[src/rtl/pipe_pkg.sv]
// Shared types for the pipeline stage register: FSM state encodings, data-register load sources
// and the RV32I NOP used as the default bubble payload.
package pipe_pkg;

   typedef enum logic [1:0] {
      ST_EMPTY = 2'd0,
      ST_FULL  = 2'd1,
      ST_SKID  = 2'd2
   } state_e;

   typedef enum logic [1:0] {
      SRC_D   = 2'd0,
      SRC_ALT = 2'd1,
      SRC_NOP = 2'd2
   } ld_src_e;

   localparam logic [31:0] RV_NOP = 32'h0000_0013;

   function automatic logic [1:0] occ_of(input state_e s);
      case (s)
         ST_FULL: return 2'd1;
         ST_SKID: return 2'd2;
         default: return 2'd0;
      endcase
   endfunction

endpackage

[src/rtl/pipe_stage_skid_reg_if.sv]
// Ready/valid bus of one pipeline stage: upstream payload in, downstream payload out, occupancy.
// master drives payloads in and accepts them out; slave is the stage itself.
interface pipe_stage_skid_reg_if #(
   parameter int unsigned NrOfBits = 32
);
   logic                in_valid;
   logic                in_ready;
   logic [NrOfBits-1:0] D;
   logic                out_valid;
   logic                out_ready;
   logic [NrOfBits-1:0] Q;
   logic [1:0]          Occupancy;

   modport master (
      output in_valid, D, out_ready,
      input  in_ready, out_valid, Q, Occupancy
   );

   modport slave (
      input  in_valid, D, out_ready,
      output in_ready, out_valid, Q, Occupancy
   );
endinterface

[src/rtl/pipe_data_reg.sv]
// Width-parametrised data register: synchronous reset value, load enable, 3-way load-value mux.
// One cycle load latency; no handshake of its own, the owner decides when to load.
module pipe_data_reg
   import pipe_pkg::*;
#(
   parameter int unsigned         Width    = 32,
   parameter logic [Width-1:0]    RstValue = '0
) (
   input  logic             clk_i,
   input  logic             rst_i,
   input  logic             ld_i,
   input  ld_src_e          src_i,
   input  logic [Width-1:0] d_i,
   input  logic [Width-1:0] alt_i,
   input  logic [Width-1:0] nop_i,
   output logic [Width-1:0] q_o
);
   logic [Width-1:0] data_q;
   logic [Width-1:0] data_d;

   always_comb begin
      data_d = data_q;
      if (ld_i) begin
         case (src_i)
            SRC_D:   data_d = d_i;
            SRC_ALT: data_d = alt_i;
            default: data_d = nop_i;
         endcase
      end
   end

   always_ff @(posedge clk_i) begin
      if (rst_i) data_q <= RstValue;
      else       data_q <= data_d;
   end

   assign q_o = data_q;

endmodule

[src/rtl/pipe_stage_skid_reg.sv]
// Pipeline stage register with one-entry skid buffer; D->Q is 1 cycle, a skidded entry follows the next pop.
// in_ready/out_valid are registered, so back-pressure never forms a combinational path across stages.
module pipe_stage_skid_reg
   import pipe_pkg::*;
#(
   parameter int unsigned          NrOfBits   = 32,
   parameter logic [NrOfBits-1:0]  ResetValue = '0,
   parameter logic [NrOfBits-1:0]  NopValue   = NrOfBits'(RV_NOP)
) (
   input  logic                 Clock,
   input  logic                 Reset,
   input  logic                 Tick,
   input  logic                 Flush,
   pipe_stage_skid_reg_if.slave bus
);
   state_e              state_q, state_d;
   logic                in_ready_q, in_ready_d;
   logic                out_valid_q, out_valid_d;
   logic [1:0]          occ_q, occ_d;
   logic                push, pop;
   logic                main_ld, skid_ld;
   ld_src_e             main_src, skid_src;
   logic [NrOfBits-1:0] main_q, skid_q;

   assign push = bus.in_valid & in_ready_q & Tick;
   assign pop  = out_valid_q & bus.out_ready & Tick;

   always_comb begin
      state_d  = state_q;
      main_ld  = 1'b0;
      main_src = SRC_D;
      skid_ld  = 1'b0;
      skid_src = SRC_D;
      if (Flush) begin
         state_d  = ST_EMPTY;
         main_ld  = 1'b1;
         main_src = SRC_NOP;
         skid_ld  = 1'b1;
         skid_src = SRC_NOP;
      end else begin
         case (state_q)
            ST_EMPTY: begin
               if (push) begin
                  state_d = ST_FULL;
                  main_ld = 1'b1;
               end
            end
            ST_FULL: begin
               if (push && pop) begin
                  main_ld = 1'b1;
               end else if (push) begin
                  state_d = ST_SKID;
                  skid_ld = 1'b1;
               end else if (pop) begin
                  state_d  = ST_EMPTY;
                  main_ld  = 1'b1;
                  main_src = SRC_NOP;
               end
            end
            ST_SKID: begin
               if (pop) begin
                  state_d  = ST_FULL;
                  main_ld  = 1'b1;
                  main_src = SRC_ALT;
                  skid_ld  = 1'b1;
                  skid_src = SRC_NOP;
               end
            end
            default: state_d = ST_EMPTY;
         endcase
      end
      // Handshake outputs are precomputed from the next state so they can be registered.
      in_ready_d  = (state_d != ST_SKID);
      out_valid_d = (state_d != ST_EMPTY);
      occ_d       = occ_of(state_d);
   end

   always_ff @(posedge Clock) begin
      if (Reset) begin
         state_q     <= ST_EMPTY;
         in_ready_q  <= 1'b1;
         out_valid_q <= 1'b0;
         occ_q       <= 2'd0;
      end else begin
         state_q     <= state_d;
         in_ready_q  <= in_ready_d;
         out_valid_q <= out_valid_d;
         occ_q       <= occ_d;
      end
   end

   pipe_data_reg #(
      .Width    (NrOfBits),
      .RstValue (ResetValue)
   ) u_main (
      .clk_i (Clock),
      .rst_i (Reset),
      .ld_i  (main_ld),
      .src_i (main_src),
      .d_i   (bus.D),
      .alt_i (skid_q),
      .nop_i (NopValue),
      .q_o   (main_q)
   );

   pipe_data_reg #(
      .Width    (NrOfBits),
      .RstValue (NopValue)
   ) u_skid (
      .clk_i (Clock),
      .rst_i (Reset),
      .ld_i  (skid_ld),
      .src_i (skid_src),
      .d_i   (bus.D),
      .alt_i ('0),
      .nop_i (NopValue),
      .q_o   (skid_q)
   );

   assign bus.in_ready  = in_ready_q;
   assign bus.out_valid = out_valid_q;
   assign bus.Occupancy = occ_q;
   assign bus.Q         = main_q;

endmodule

[src/flat_wrapper.sv]
// flat-port wrapper written by rule: the top's interface ports become plain ports
module pipe_stage_skid_reg_flat import pipe_pkg::*;
#(
   parameter int unsigned          NrOfBits   = 32,
   parameter logic [NrOfBits-1:0]  ResetValue = '0,
   parameter logic [NrOfBits-1:0]  NopValue   = NrOfBits'(RV_NOP)
)
  (Clock, Reset, Tick, Flush, bus_in_valid, bus_D, bus_out_ready, bus_in_ready, bus_out_valid, bus_Q, bus_Occupancy);
  pipe_stage_skid_reg_if #(.NrOfBits(NrOfBits)) bus_i ();
  input  logic Clock;
  input  logic Reset;
  input  logic Tick;
  input  logic Flush;
  input wire logic [$bits(bus_i.in_valid)-1:0] bus_in_valid;
  input wire logic [$bits(bus_i.D)-1:0] bus_D;
  input wire logic [$bits(bus_i.out_ready)-1:0] bus_out_ready;
  output wire logic [$bits(bus_i.in_ready)-1:0] bus_in_ready;
  output wire logic [$bits(bus_i.out_valid)-1:0] bus_out_valid;
  output wire logic [$bits(bus_i.Q)-1:0] bus_Q;
  output wire logic [$bits(bus_i.Occupancy)-1:0] bus_Occupancy;
  assign bus_i.in_valid = bus_in_valid;
  assign bus_i.D = bus_D;
  assign bus_i.out_ready = bus_out_ready;
  assign bus_in_ready = bus_i.in_ready;
  assign bus_out_valid = bus_i.out_valid;
  assign bus_Q = bus_i.Q;
  assign bus_Occupancy = bus_i.Occupancy;
  pipe_stage_skid_reg #(.NrOfBits(NrOfBits), .ResetValue(ResetValue), .NopValue(NopValue)) u_core (.Clock(Clock), .Reset(Reset), .Tick(Tick), .Flush(Flush), .bus(bus_i));
endmodule
[config.mk]
export PLATFORM = asap7
export DESIGN_NAME = pipe_stage_skid_reg_flat
export DESIGN_NICKNAME = d
export VERILOG_FILES = /design/src/rtl/pipe_pkg.sv /design/src/rtl/pipe_stage_skid_reg_if.sv /design/src/rtl/pipe_data_reg.sv /design/src/rtl/pipe_stage_skid_reg.sv /design/src/flat_wrapper.sv
export SDC_FILE = /design/constraint.sdc
export NUM_CORES = 1
export LEC_CHECK = 0
export BUFFER_PORTS_ARGS = -buffer_cell BUFx2_ASAP7_75t_R
export CAP_MARGIN = 20
export CORE_UTILIZATION = 54
export CORNER = BC
export DETAILED_ROUTE_END_ITERATION = 10
export GPL_ROUTABILITY_DRIVEN = 0
export GPL_TIMING_DRIVEN = 0
export PLACE_DENSITY = 0.79
export RECOVER_POWER = 50
export SETUP_SLACK_MARGIN = 40.0
export SKIP_CTS_REPAIR_TIMING = 1
export SYNTH_ARGS = -nofsm -noshare
export SYNTH_HDL_FRONTEND = slang
export SYNTH_SLANG_ARGS = --single-unit
[constraint.sdc]
# times in ps, capacitances in fF
create_clock -name Clock -period 452 [get_ports Clock]
set_input_delay 90.4 -clock Clock [delete_from_list [all_inputs] [get_ports Clock]]
set_output_delay 90.4 -clock Clock [all_outputs]
set_load 10 [all_outputs]
==> results.json, run 1 <==
{
  "status": "finished, final reports clean",
  "min_to": "u_core.u_main.q_o[19]$_SDFFE_PP0P_",
  "cp_cell_sequence": "BUFx2, AND2x2, AND4x1, OR2x4, NOR2x1, BUFx2, BUFx2, OA211x2",
  "p_total_w": 0.000498,
  "skew_ps": 4.04,
  "drtPass1Iterations": 4,
  "tritoncts": "done",
  "syn-instance-count": 345,
  "drive_gt1_frac": 0.462,
  "critical_path.max_fanout": 10,
  "yosysTopAreaCell": "DFFHQNx1",
  "synth_area_um2": 48.1,
  "clock.fmax_mhz": 4320,
  "crit_slowest_cell": "AND4x1",
  "yosysUniqueCellTypes": 27,
  "top_usage_layer": "M2",
  "setup_tns_ps": 0,
  "grt.overflow.total": 0,
  "cp-start-kind": "input pin",
  "wl_m3_um": 457,
  "ios": 74,
  "m2_usage": 0.197,
  "rsz0062_at_grt": "false",
  "yosys_warnings": 1,
  "n_antenna_cell": 0,
  "io_buffers": 72,
  "timing.rr.end": "u_core.u_skid.q_o[29]$_SDFFE_PP0P_",
  "cp-end-kind": "register",
  "cts_inserted_buffers": 9,
  "required_ps": 496,
  "worst-slew-pin-transition_ps": 62.2,
  "dp_hpwl_um": 696,
  "synth_commonest_cells": "DFFHQNx1 (70), INVx1 (69), NAND2x1 (37)",
  "fp.dieH_um": 11.4,
  "cts.clk_slew.worst_paths_ps": 24,
  "grt_max_degree": 12,
  "synth.area.top_cells": "DFFHQNx1 (42%), AOI211x1 (11%), OA222x2 (11%)",
  "ctsLongestPathBuffers": 2,
  "ys_ff_latch": 70,
  "grt_first_pass_wirelength_mm": 1.55,
  "ys_async_sr_fraction": 0,
  "grtUsageTotal": 0.0891,
  "ys.flop_type": "DFFHQNx1",
  "hold_slack_ps": 40.5,
  "path_class": "in -> reg",
  "synth_area_per_cell_um2": 0.139,
  "critPathMaxStageDelay_ps": 33,
  "wirelength_um": 948,
  "period_minus_slack_ps": 231,
  "fp-row-count": 34,
  "wl_per_cell_um": 1.89,
  "power_leakage_nw": 30.6,
  "first_global_vias": 3421,
  "setup_viol": 0,
  "vdd_ir_drop_max_v": 0.00204,
  "synth_most_common_cell": "DFFHQNx1",
  "grtUsagem4": 0.0249,
  "clock_sinks": 70,
  "drt_iter0_markers": 162,
  "drc": 0,
  "synth_top_area_share": 0.424,
  "hold_path.startpoint": "u_core.u_main.q_o[19]$_SDFFE_PP0P_",
  "holdPathStages": 1,
  "critPathArrivalTime_ps": 275,
  "n_fill_cell": 489,
  "hold_path.class": "reg -> reg",
  "cpMostUsedCell": "BUFx2",
  "die_w_um": 11.4,
  "p_per_area_nw_per_um2": 8830,
  "grt_use_m3": 0.175,
  "cts-htree-levels": 3,
  "clk_latency_ps": 46,
  "wl_m4_um": 74,
  "wl_m2_um": 367,
  "slew_viol_final": 0,
  "root_buffer": "BUFx2",
  "place_area_um2": 55.3,
  "fp.coreArea_um2": 86.3,
  "worst_slew_margin_rel": 0.806,
  "rrSetupSlack_ps": 230,
  "startpoint": "Tick",
  "synth_nets": 383,
  "finalHoldViolCount": 0,
  "r2r-start": "u_core.state_q[1]$_SDFF_PP0_",
  "reg2regPathDepth": 7,
  "fin_crit_sh": 0.512,
  "final_antenna_net_count": 0,
  "design_area_um2": 56.3,
  "num_vias": 3529,
  "ys_seq_area_frac": 0.424,
  "nets": 466,
  "syn2layout_area_growth_pct": 17.2,
  "die_area_um2": 131,
  "maxCapViolCount": 0,
  "initial_utilization": 0.557,
  "vias_per_cell": 7.04
}
-- cells by family (layout without fill, tap and decap cells) --
group,after synthesis,in the layout,synth area share
buffers and inverters,101,189,0.121
flip-flops,70,70,0.424
AO/OA/AOI/OAI,105,105,0.321
AND/OR/NAND/NOR,69,69,0.133
-- flip-flops by register name (all words and copies together) (netlist names) --
| signal | count |
|---|---|
| u_core.bus.Occupancy | 2 |
| u_core.bus.in_ready | 1 |
| u_core.bus.out_valid | 1 |
| u_core.state_q | 2 |
| u_core.u_main.q_o | 32 |
| u_core.u_skid.q_o | 32 |
-- layout make-up --
class | instances | area (um2) | area share
flip-flops and latches | 70 | 20.4 | 0.362
inverters | 72 | 3.19 | 0.0567
clock buffers | 14 | 1.22 | 0.0217
multi-input cells | 174 | 21.7 | 0.386
repair buffers | 72 | 5.25 | 0.0932
well taps | 68 | 1.98 | 0.0352
clock inverters | 2 | 0.175 | 0.00311
plain buffers | 29 | 2.38 | 0.0422
-- how the worst max path moves through the flow --
stage / to / slack, ps / cells after the start
2_1_floorplan: u_core.u_skid.q_o[23]$_SDFFE_PP0P_ / 220 / 6
3_3_place_gp: u_core.u_skid.q_o[25]$_SDFFE_PP0P_ / 189 / 7
3_5_place_dp: u_core.u_skid.q_o[24]$_SDFFE_PP0P_ / 187 / 7
4_1_cts: bus_in_ready / 230 / 2
5_1_grt: u_core.u_skid.q_o[29]$_SDFFE_PP0P_ / 220 / 8
6_report: u_core.u_skid.q_o[29]$_SDFFE_PP0P_ / 221 / 8
-- cells in the final DEF (no fill, tap or decap), drive strengths merged --
cell type,instances
OA21,2
OR2,5
AND4,3
OR3,5
BUF,115
DFFHQN,70
AO21,6
NAND3,1
AOI21,1
NOR2,3
OR4,6
OA211,36
AO32,1
INV,74
AOI211,29
OA22,1
OA222,29
AND3,2
NAND2,37
AND2,7
-- stage by stage --
stage          setup WS (ps)  std cells  utilization
2_1_floorplan            220        345            -
3_5_place_dp             187        485        0.641
4_1_cts                  230        501        0.658
3_3_place_gp             189        485        0.641
6_report                 221        501        0.653
5_1_grt                  220        501        0.653
-- critical path, delay by kind of cell --
kind	cells	cell delay [ps]
AND/OR/NAND/NOR	4	89
buffers and inverters	3	62
AO/OA/AOI/OAI	1	31
-- metal layers --
metal | share of wire | vias to the layer above
M7 | 0 | -
M6 | 0 | 0
M5 | 0.052 | 0
M4 | 0.078 | 57
M3 | 0.48 | 226
M2 | 0.39 | 1857
M1 | - | 1389
-- power breakdown --
group / switching, W / internal (W) / leakage, nW / total, W
combinational: 0.0000675 / 0.0000388 / 18.4 / 0.000106
clock: 0.0000833 / 0.0000580 / 0.968 / 0.000141
sequential: 0.00000631 / 0.000244 / 11.2 / 0.000250
total: 0.000157 / 0.000340 / 30.6 / 0.000498
Note: power is estimated with default switching activity, not from simulation.
==> inputs of run 2 (changes only) <==
Settings changed: ABC_AREA set to 1, CORE_UTILIZATION 54 to 52.
Clock period 452 ps to 185 ps, I/O delays scaled along.
==> run 2 against run 1 <==
- register-to-register slack got worse by 220 ps
- die area increased by 19%
- non-clock buffer count increased by 58
- synthesized cell count increased by 27%
- count of clock-buffer cells in the layout increased by 1
- combinational power increased to 3.4 times the previous value
- clock skew decreased by 0.12 ps
- utilization increased by 5.7 points
- critical path depth increased by 1
- first-iteration DRC count decreased by 78%
- critical path type is now reg -> reg
- largest cell class unchanged
==> results.json, run 2 <==
{
  "status": "finished, final reports clean",
  "layoutNonFillerInstCount": 657,
  "dp_hpwl_um": 806,
  "final_critical_path_setup_slack_ps": 8.67,
  "vdd_ir_drop_max_v": 0.00705,
  "final_antenna_net_count": 0,
  "power_leakage_nw": 47.1,
  "ys_ff_latch": 70,
  "cp-end-kind": "register",
  "hold_path.class": "in -> reg",
  "tritoncts": "done",
  "period_minus_slack_ps": 176,
  "path_class": "reg -> reg",
  "synth_most_common_cell": "INVx1",
  "synth_compound_area_frac": 0.297,
  "vias_per_cell": 6.20,
  "clock_sinks": 70,
  "pwr-share-clk": 0.302,
  "fp.coreArea_um2": 107,
  "drt_iter0_markers": 35,
  "grt_use_m3": 0.173,
  "die_w_um": 12.5,
  "required_ps": 221,
  "m2_usage": 0.175,
  "p_total_w": 0.00138,
  "wl_per_cell_um": 1.76,
  "grt_first_pass_wirelength_mm": 1.69,
  "worst-slew-pin-transition_ps": 82.3,
  "io_buffers": 72,
  "finalHoldViolCount": 0,
  "drive_gt1_frac": 0.453,
  "yosysUniqueCellTypes": 20,
  "synth_area_per_cell_um2": 0.131,
  "first_global_vias": 3867,
  "cp-start-kind": "register",
  "syn2layout_area_growth_pct": 32.6,
  "synth_commonest_cells": "INVx1 (77), DFFHQNx1 (70), NOR2x1 (69)",
  "clock.fmax_mhz": 5670,
  "rrSetupSlack_ps": 9,
  "syn-instance-count": 437,
  "p_int_w": 0.000942,
  "yosysTopAreaCell": "DFFHQNx1",
  "final_util": 0.710,
  "cts_inserted_buffers": 9,
  "grt_max_degree": 12,
  "slew_viol_final": 0,
  "wirelength_mm": 1.16,
  "yosys_warnings": 1,
  "synth_nets": 475,
  "ctsLongestPathBuffers": 2,
  "nets": 614,
  "n_antenna_cell": 0,
  "critical_path.max_fanout": 10,
  "netSwitchingFraction": 0.316,
  "yosys.area_share.adder": 0,
  "clk_latency_ps": 47,
  "fp.dieH_um": 12.5,
  "drc": 0,
  "synth_top_area_share": 0.357,
  "die_area_um2": 156,
  "cts.clk_slew.worst_paths_ps": 25,
  "critPathArrivalTime_ps": 213,
  "synth.area.top_cells": "DFFHQNx1 (36%), NOR2x1 (11%), NAND3x1 (9.2%)",
  "ys_seq_area_frac": 0.357,
  "ys_async_sr_fraction": 0,
  "fin_crit_sh": 0.953,
  "num_vias": 4073,
  "grtUsagem4": 0.0257,
  "drtPass1Iterations": 3,
  "fp-row-count": 38,
  "dpl_worst_slack_ps": -23.4,
  "n_fill_cell": 523,
  "synth-simple-area-share": 0.236,
  "dp_cells": 585,
  "top_usage_layer": "M2",
  "grt.overflow.total": 0,
  "initial_utilization": 0.535,
  "rsz0062_at_grt": "true",
  "worst_slew_margin_rel": 0.743,
  "ios": 74,
  "ys.flop_type": "DFFHQNx1",
  "power.share.combinational": 0.259,
  "final_common_cell": "BUFx2",
  "cts-htree-levels": 3,
  "setup_viol": 0,
  "synth_area_um2": 57.2,
  "pwr-share-seq": 0.439,
  "grtUsageTotal": 0.0846,
  "root_buffer": "BUFx2",
  "netSwitchingPower_w": 0.000435,
  "layout_common_cells": "BUFx2 (79), DFFHQNx1 (70), NOR2x1 (62), BUFx3 (44), OAI21x1 (41)",
  "synth_comb_area_leader": "compound AO/OA/AOI/OAI gates",
  "synthXorXnorAreaFrac": 0,
  "p_per_area_nw_per_um2": 18100,
  "maxCapViolCount": 0,
  "skew_ps": 3.92
}
-- run 2: cell types whose count changed after synthesis, sizes merged, moves of 4 or more --
| cell | before | now |
|---|---|---|
| OA211 | 36 | 0 |
| AO21 | 6 | 1 |
| OA222 | 29 | 0 |
| NAND3 | 1 | 33 |
| OR3 | 5 | 0 |
| NOR2 | 3 | 71 |
| OA21 | 2 | 29 |
| OR4 | 6 | 0 |
| OR2 | 5 | 0 |
| OAI21 | 0 | 41 |
| AOI21 | 1 | 35 |
| INV | 72 | 78 |
| NAND2 | 37 | 12 |
| AND2 | 7 | 3 |
-- run 2: power by group through the flow --
| stage | clock network (W) | logic, W | registers, W |
|---|---|---|---|
| after floorplan | 0 | 0.000225 | 0.000621 |
| after global placement | 0 | 0.000288 | 0.000622 |
| after detailed placement | 0 | 0.000291 | 0.000622 |
| after CTS | 0.000418 | 0.000291 | 0.000599 |
| after global routing | 0.000434 | 0.000368 | 0.000605 |
| final | 0.000416 | 0.000356 | 0.000604 |
-- run 2: cell type report --
class                           instances  area (um2)  share of cell area
Inverter                               78        3.98              0.0524
Multi-Input combinational cell        258        31.8               0.418
Sequential cell                        70        20.4               0.269
Clock buffer                           15        1.66              0.0219
Tap cell                               76        2.22              0.0292
Buffer                                 32        4.08              0.0538
Clock inverter                          1      0.0729            0.000961
Timing Repair Buffer                  127        11.7               0.154
-- run 2: path summary, 6_finish.rpt --
path,end,from,cells past startpoint
worst min register to register,u_core.u_main.q_o[5]$_SDFFE_PP0P_,u_core.u_main.q_o[5]$_SDFFE_PP0P_,3
worst max-delay path,u_core.u_main.q_o[25]$_SDFFE_PP0P_,u_core.state_q[1]$_SDFF_PP0_,9
worst min-delay path,u_core.bus.Occupancy[0]$_SDFF_PP0_,Reset,2
worst max register to register,u_core.u_main.q_o[25]$_SDFFE_PP0P_,u_core.state_q[1]$_SDFF_PP0_,9
-- run 2: cell families after synthesis --
group	count (synthesis)
simple gates	122
buf+inv	110
flops	70
compound gates	135
-- run 2: routing by layer --
metal | routed length [um] | vias up
M6 | 0 | 0
M1 | - | 1680
M5 | 47 | 0
M7 | 0 | -
M2 | 425 | 2169
M3 | 583 | 176
M4 | 99 | 48
-- run 2: per-stage QoR --
step	hold WS, ps	cell area (um2)	TNS (ps)
after floorplan	42.8	58.0	0
after global placement	46.2	65.5	-675
after detailed placement	46.4	65.5	-751
after CTS	0.356	67.2	-31.2
after global routing	1.64	75.9	0
final	3.74	75.9	0
-- run 2: worst max-delay path, cell delays in order (launching register included) --
cell,delay (ps)
DFFHQNx1,44
INVx2,11
AND2x4,19
OAI21x1,13
NAND2x2,14
INVx2,10
BUFx6f,16
BUFx12f,15
NOR2x1,10
AOI21x1,9
==> inputs of run 3 (changes only) <==
Settings changed: MAX_ROUTING_LAYER set to M5.
==> run 3 against run 2 <==
- clock power hardly changed
- cell area is 0.63% higher
- sequential power hardly changed
- combinational power is 3% higher
- via count is 1.1% higher
- fmax is 1.3% lower
- critical path depth stayed put
- highest routed layer unchanged
- worst setup slack worse by 2.4 ps
- non-clock buffer count is 1 higher
- first-iteration DRC count is 74% higher
==> results.json, run 3 (synthesis gave the netlist of run 2 again) <==
{
  "status": "finished, final reports clean",
  "clk_latency_ps": 46,
  "critPathArrivalTime_ps": 215,
  "num_vias": 4116,
  "drc": 0,
  "drt_iter0_markers": 61,
  "ctsLongestPathBuffers": 2,
  "pwr-share-seq": 0.436,
  "p_total_w": 0.00139,
  "die_area_um2": 156,
  "cts-htree-levels": 3,
  "cp-start-kind": "register",
  "fin_crit_sh": 0.966,
  "io_buffers": 72,
  "slew_viol_final": 0,
  "power_leakage_nw": 47.5,
  "tritoncts": "done",
  "finalHoldViolCount": 0,
  "path_class": "reg -> reg",
  "clock_sinks": 70,
  "critical_path.max_fanout": 6,
  "worst_slew_margin_rel": 0.734,
  "hold_path.class": "in -> reg",
  "wirelength_mm": 1.15,
  "power.share.combinational": 0.264,
  "skew_ps": 3.29,
  "setup_tns_ps": 0,
  "vias_per_cell": 6.26,
  "rsz0062_at_grt": "true",
  "grt_max_degree": 12,
  "grt_first_pass_wirelength_mm": 1.70,
  "fp.coreArea_um2": 107,
  "fp.dieH_um": 12.5,
  "pwr-share-clk": 0.300,
  "design_area_um2": 76.4,
  "p_int_w": 0.000948,
  "vdd_ir_drop_max_v": 0.00668,
  "required_ps": 222,
  "final_util": 0.714,
  "wl_per_cell_um": 1.75,
  "wl_m4_um": 93,
  "netSwitchingFraction": 0.316,
  "dp_hpwl_um": 806,
  "final_antenna_net_count": 0,
  "initial_utilization": 0.535,
  "final_common_cell": "BUFx2",
  "ios": 74,
  "period_minus_slack_ps": 179,
  "syn2layout_area_growth_pct": 33.5,
  "cp-end-kind": "register",
  "clock.fmax_mhz": 5600,
  "setup_viol": 0,
  "p_per_area_nw_per_um2": 18100,
  "drive_gt1_frac": 0.463,
  "grtUsageTotal": 0.110,
  "cts_inserted_buffers": 9,
  "fp-row-count": 38,
  "n_fill_cell": 522,
  "wl_m3_um": 589,
  "cts.clk_slew.worst_paths_ps": 25,
  "layout_common_cells": "BUFx2 (74), DFFHQNx1 (70), NOR2x1 (58), BUFx3 (49), OAI21x1 (41)",
  "n_antenna_cell": 0,
  "die_w_um": 12.5,
  "nets": 614,
  "grt.overflow.total": 0,
  "drtPass1Iterations": 3,
  "multi_input_area_um2": 32.0,
  "worst-slew-pin-transition_ps": 85.1,
  "maxCapViolCount": 0,
  "root_buffer": "BUFx2",
  "netSwitchingPower_w": 0.000438,
  "first_global_vias": 3839,
  "place_area_um2": 65.5,
  "wl_m2_um": 421,
  "regArea_um2": 20.4
}
-- run 3: cell count changes in the layout (fill, tap and decap cells not counted), moves of 2 or more --
| cell | delta |
|---|---|
| BUFx2 | -5 |
| BUFx3 | +5 |
| NOR2x1 | -4 |
| NOR2x2 | +3 |
| NAND2x1 | -2 |
| NAND2x2 | +2 |
-- run 3: layout make-up --
class,count,area share
multi-input combinational,257,0.418
clock buffer,15,0.0218
buffer,32,0.0500
timing repair buffer,128,0.160
sequential,70,0.267
inverter,78,0.0529
tap,76,0.0290
clock inverter,1,0.000955
-- run 3: final timing paths --
check | from | to | slack [ps] | depth (start not counted)
max | u_core.state_q[1]$_SDFF_PP0_ | u_core.u_main.q_o[22]$_SDFFE_PP0P_ | 6 | 9
min | Reset | u_core.bus.Occupancy[0]$_SDFF_PP0_ | 4 | 2
max reg2reg | u_core.state_q[1]$_SDFF_PP0_ | u_core.u_main.q_o[22]$_SDFFE_PP0P_ | 6 | 9
min reg2reg | u_core.u_skid.q_o[24]$_SDFFE_PP0P_ | u_core.u_skid.q_o[24]$_SDFFE_PP0P_ | 48 | 2
-- run 3: routing by layer --
layer  global-route usage  share of wire  vias up
M1                      -              -     1679
M2                  0.179           0.37     2185
M3                  0.175           0.51      198
M4                 0.0215          0.081       54
M5                 0.0371          0.042        0
M6                      -              0        0
M7                      -              0        -
-- run 3: worst max-delay path, cell delays in order, from the launching register on --
cell and delay, ps:
DFFHQNx1 44, INVx2 11, AND2x4 19, OAI21x1 14, NAND2x2 14, INVx2 11, BUFx6f 18, BUFx12f 15
NOR2x2 8, AOI21x1 9
-- run 3: per-stage QoR --
stage	setup WS (ps)	std cells	hold WS (ps)
6_report	6.29	657	3.90
5_1_grt	-0.616	657	1.68
4_1_cts	-4.00	601	0.343
3_5_place_dp	-23.5	585	46.5
3_3_place_gp	-21.4	585	46.2
2_1_floorplan	10.2	437	42.8
-- run 3: power groups by stage --
stage	sequential (W)	combinational, W	clock [W]
2_1_floorplan	0.000621	0.000225	0
3_3_place_gp	0.000622	0.000288	0
3_5_place_dp	0.000622	0.000291	0
4_1_cts	0.000599	0.000291	0.000418
5_1_grt	0.000605	0.000378	0.000434
6_report	0.000604	0.000366	0.000416
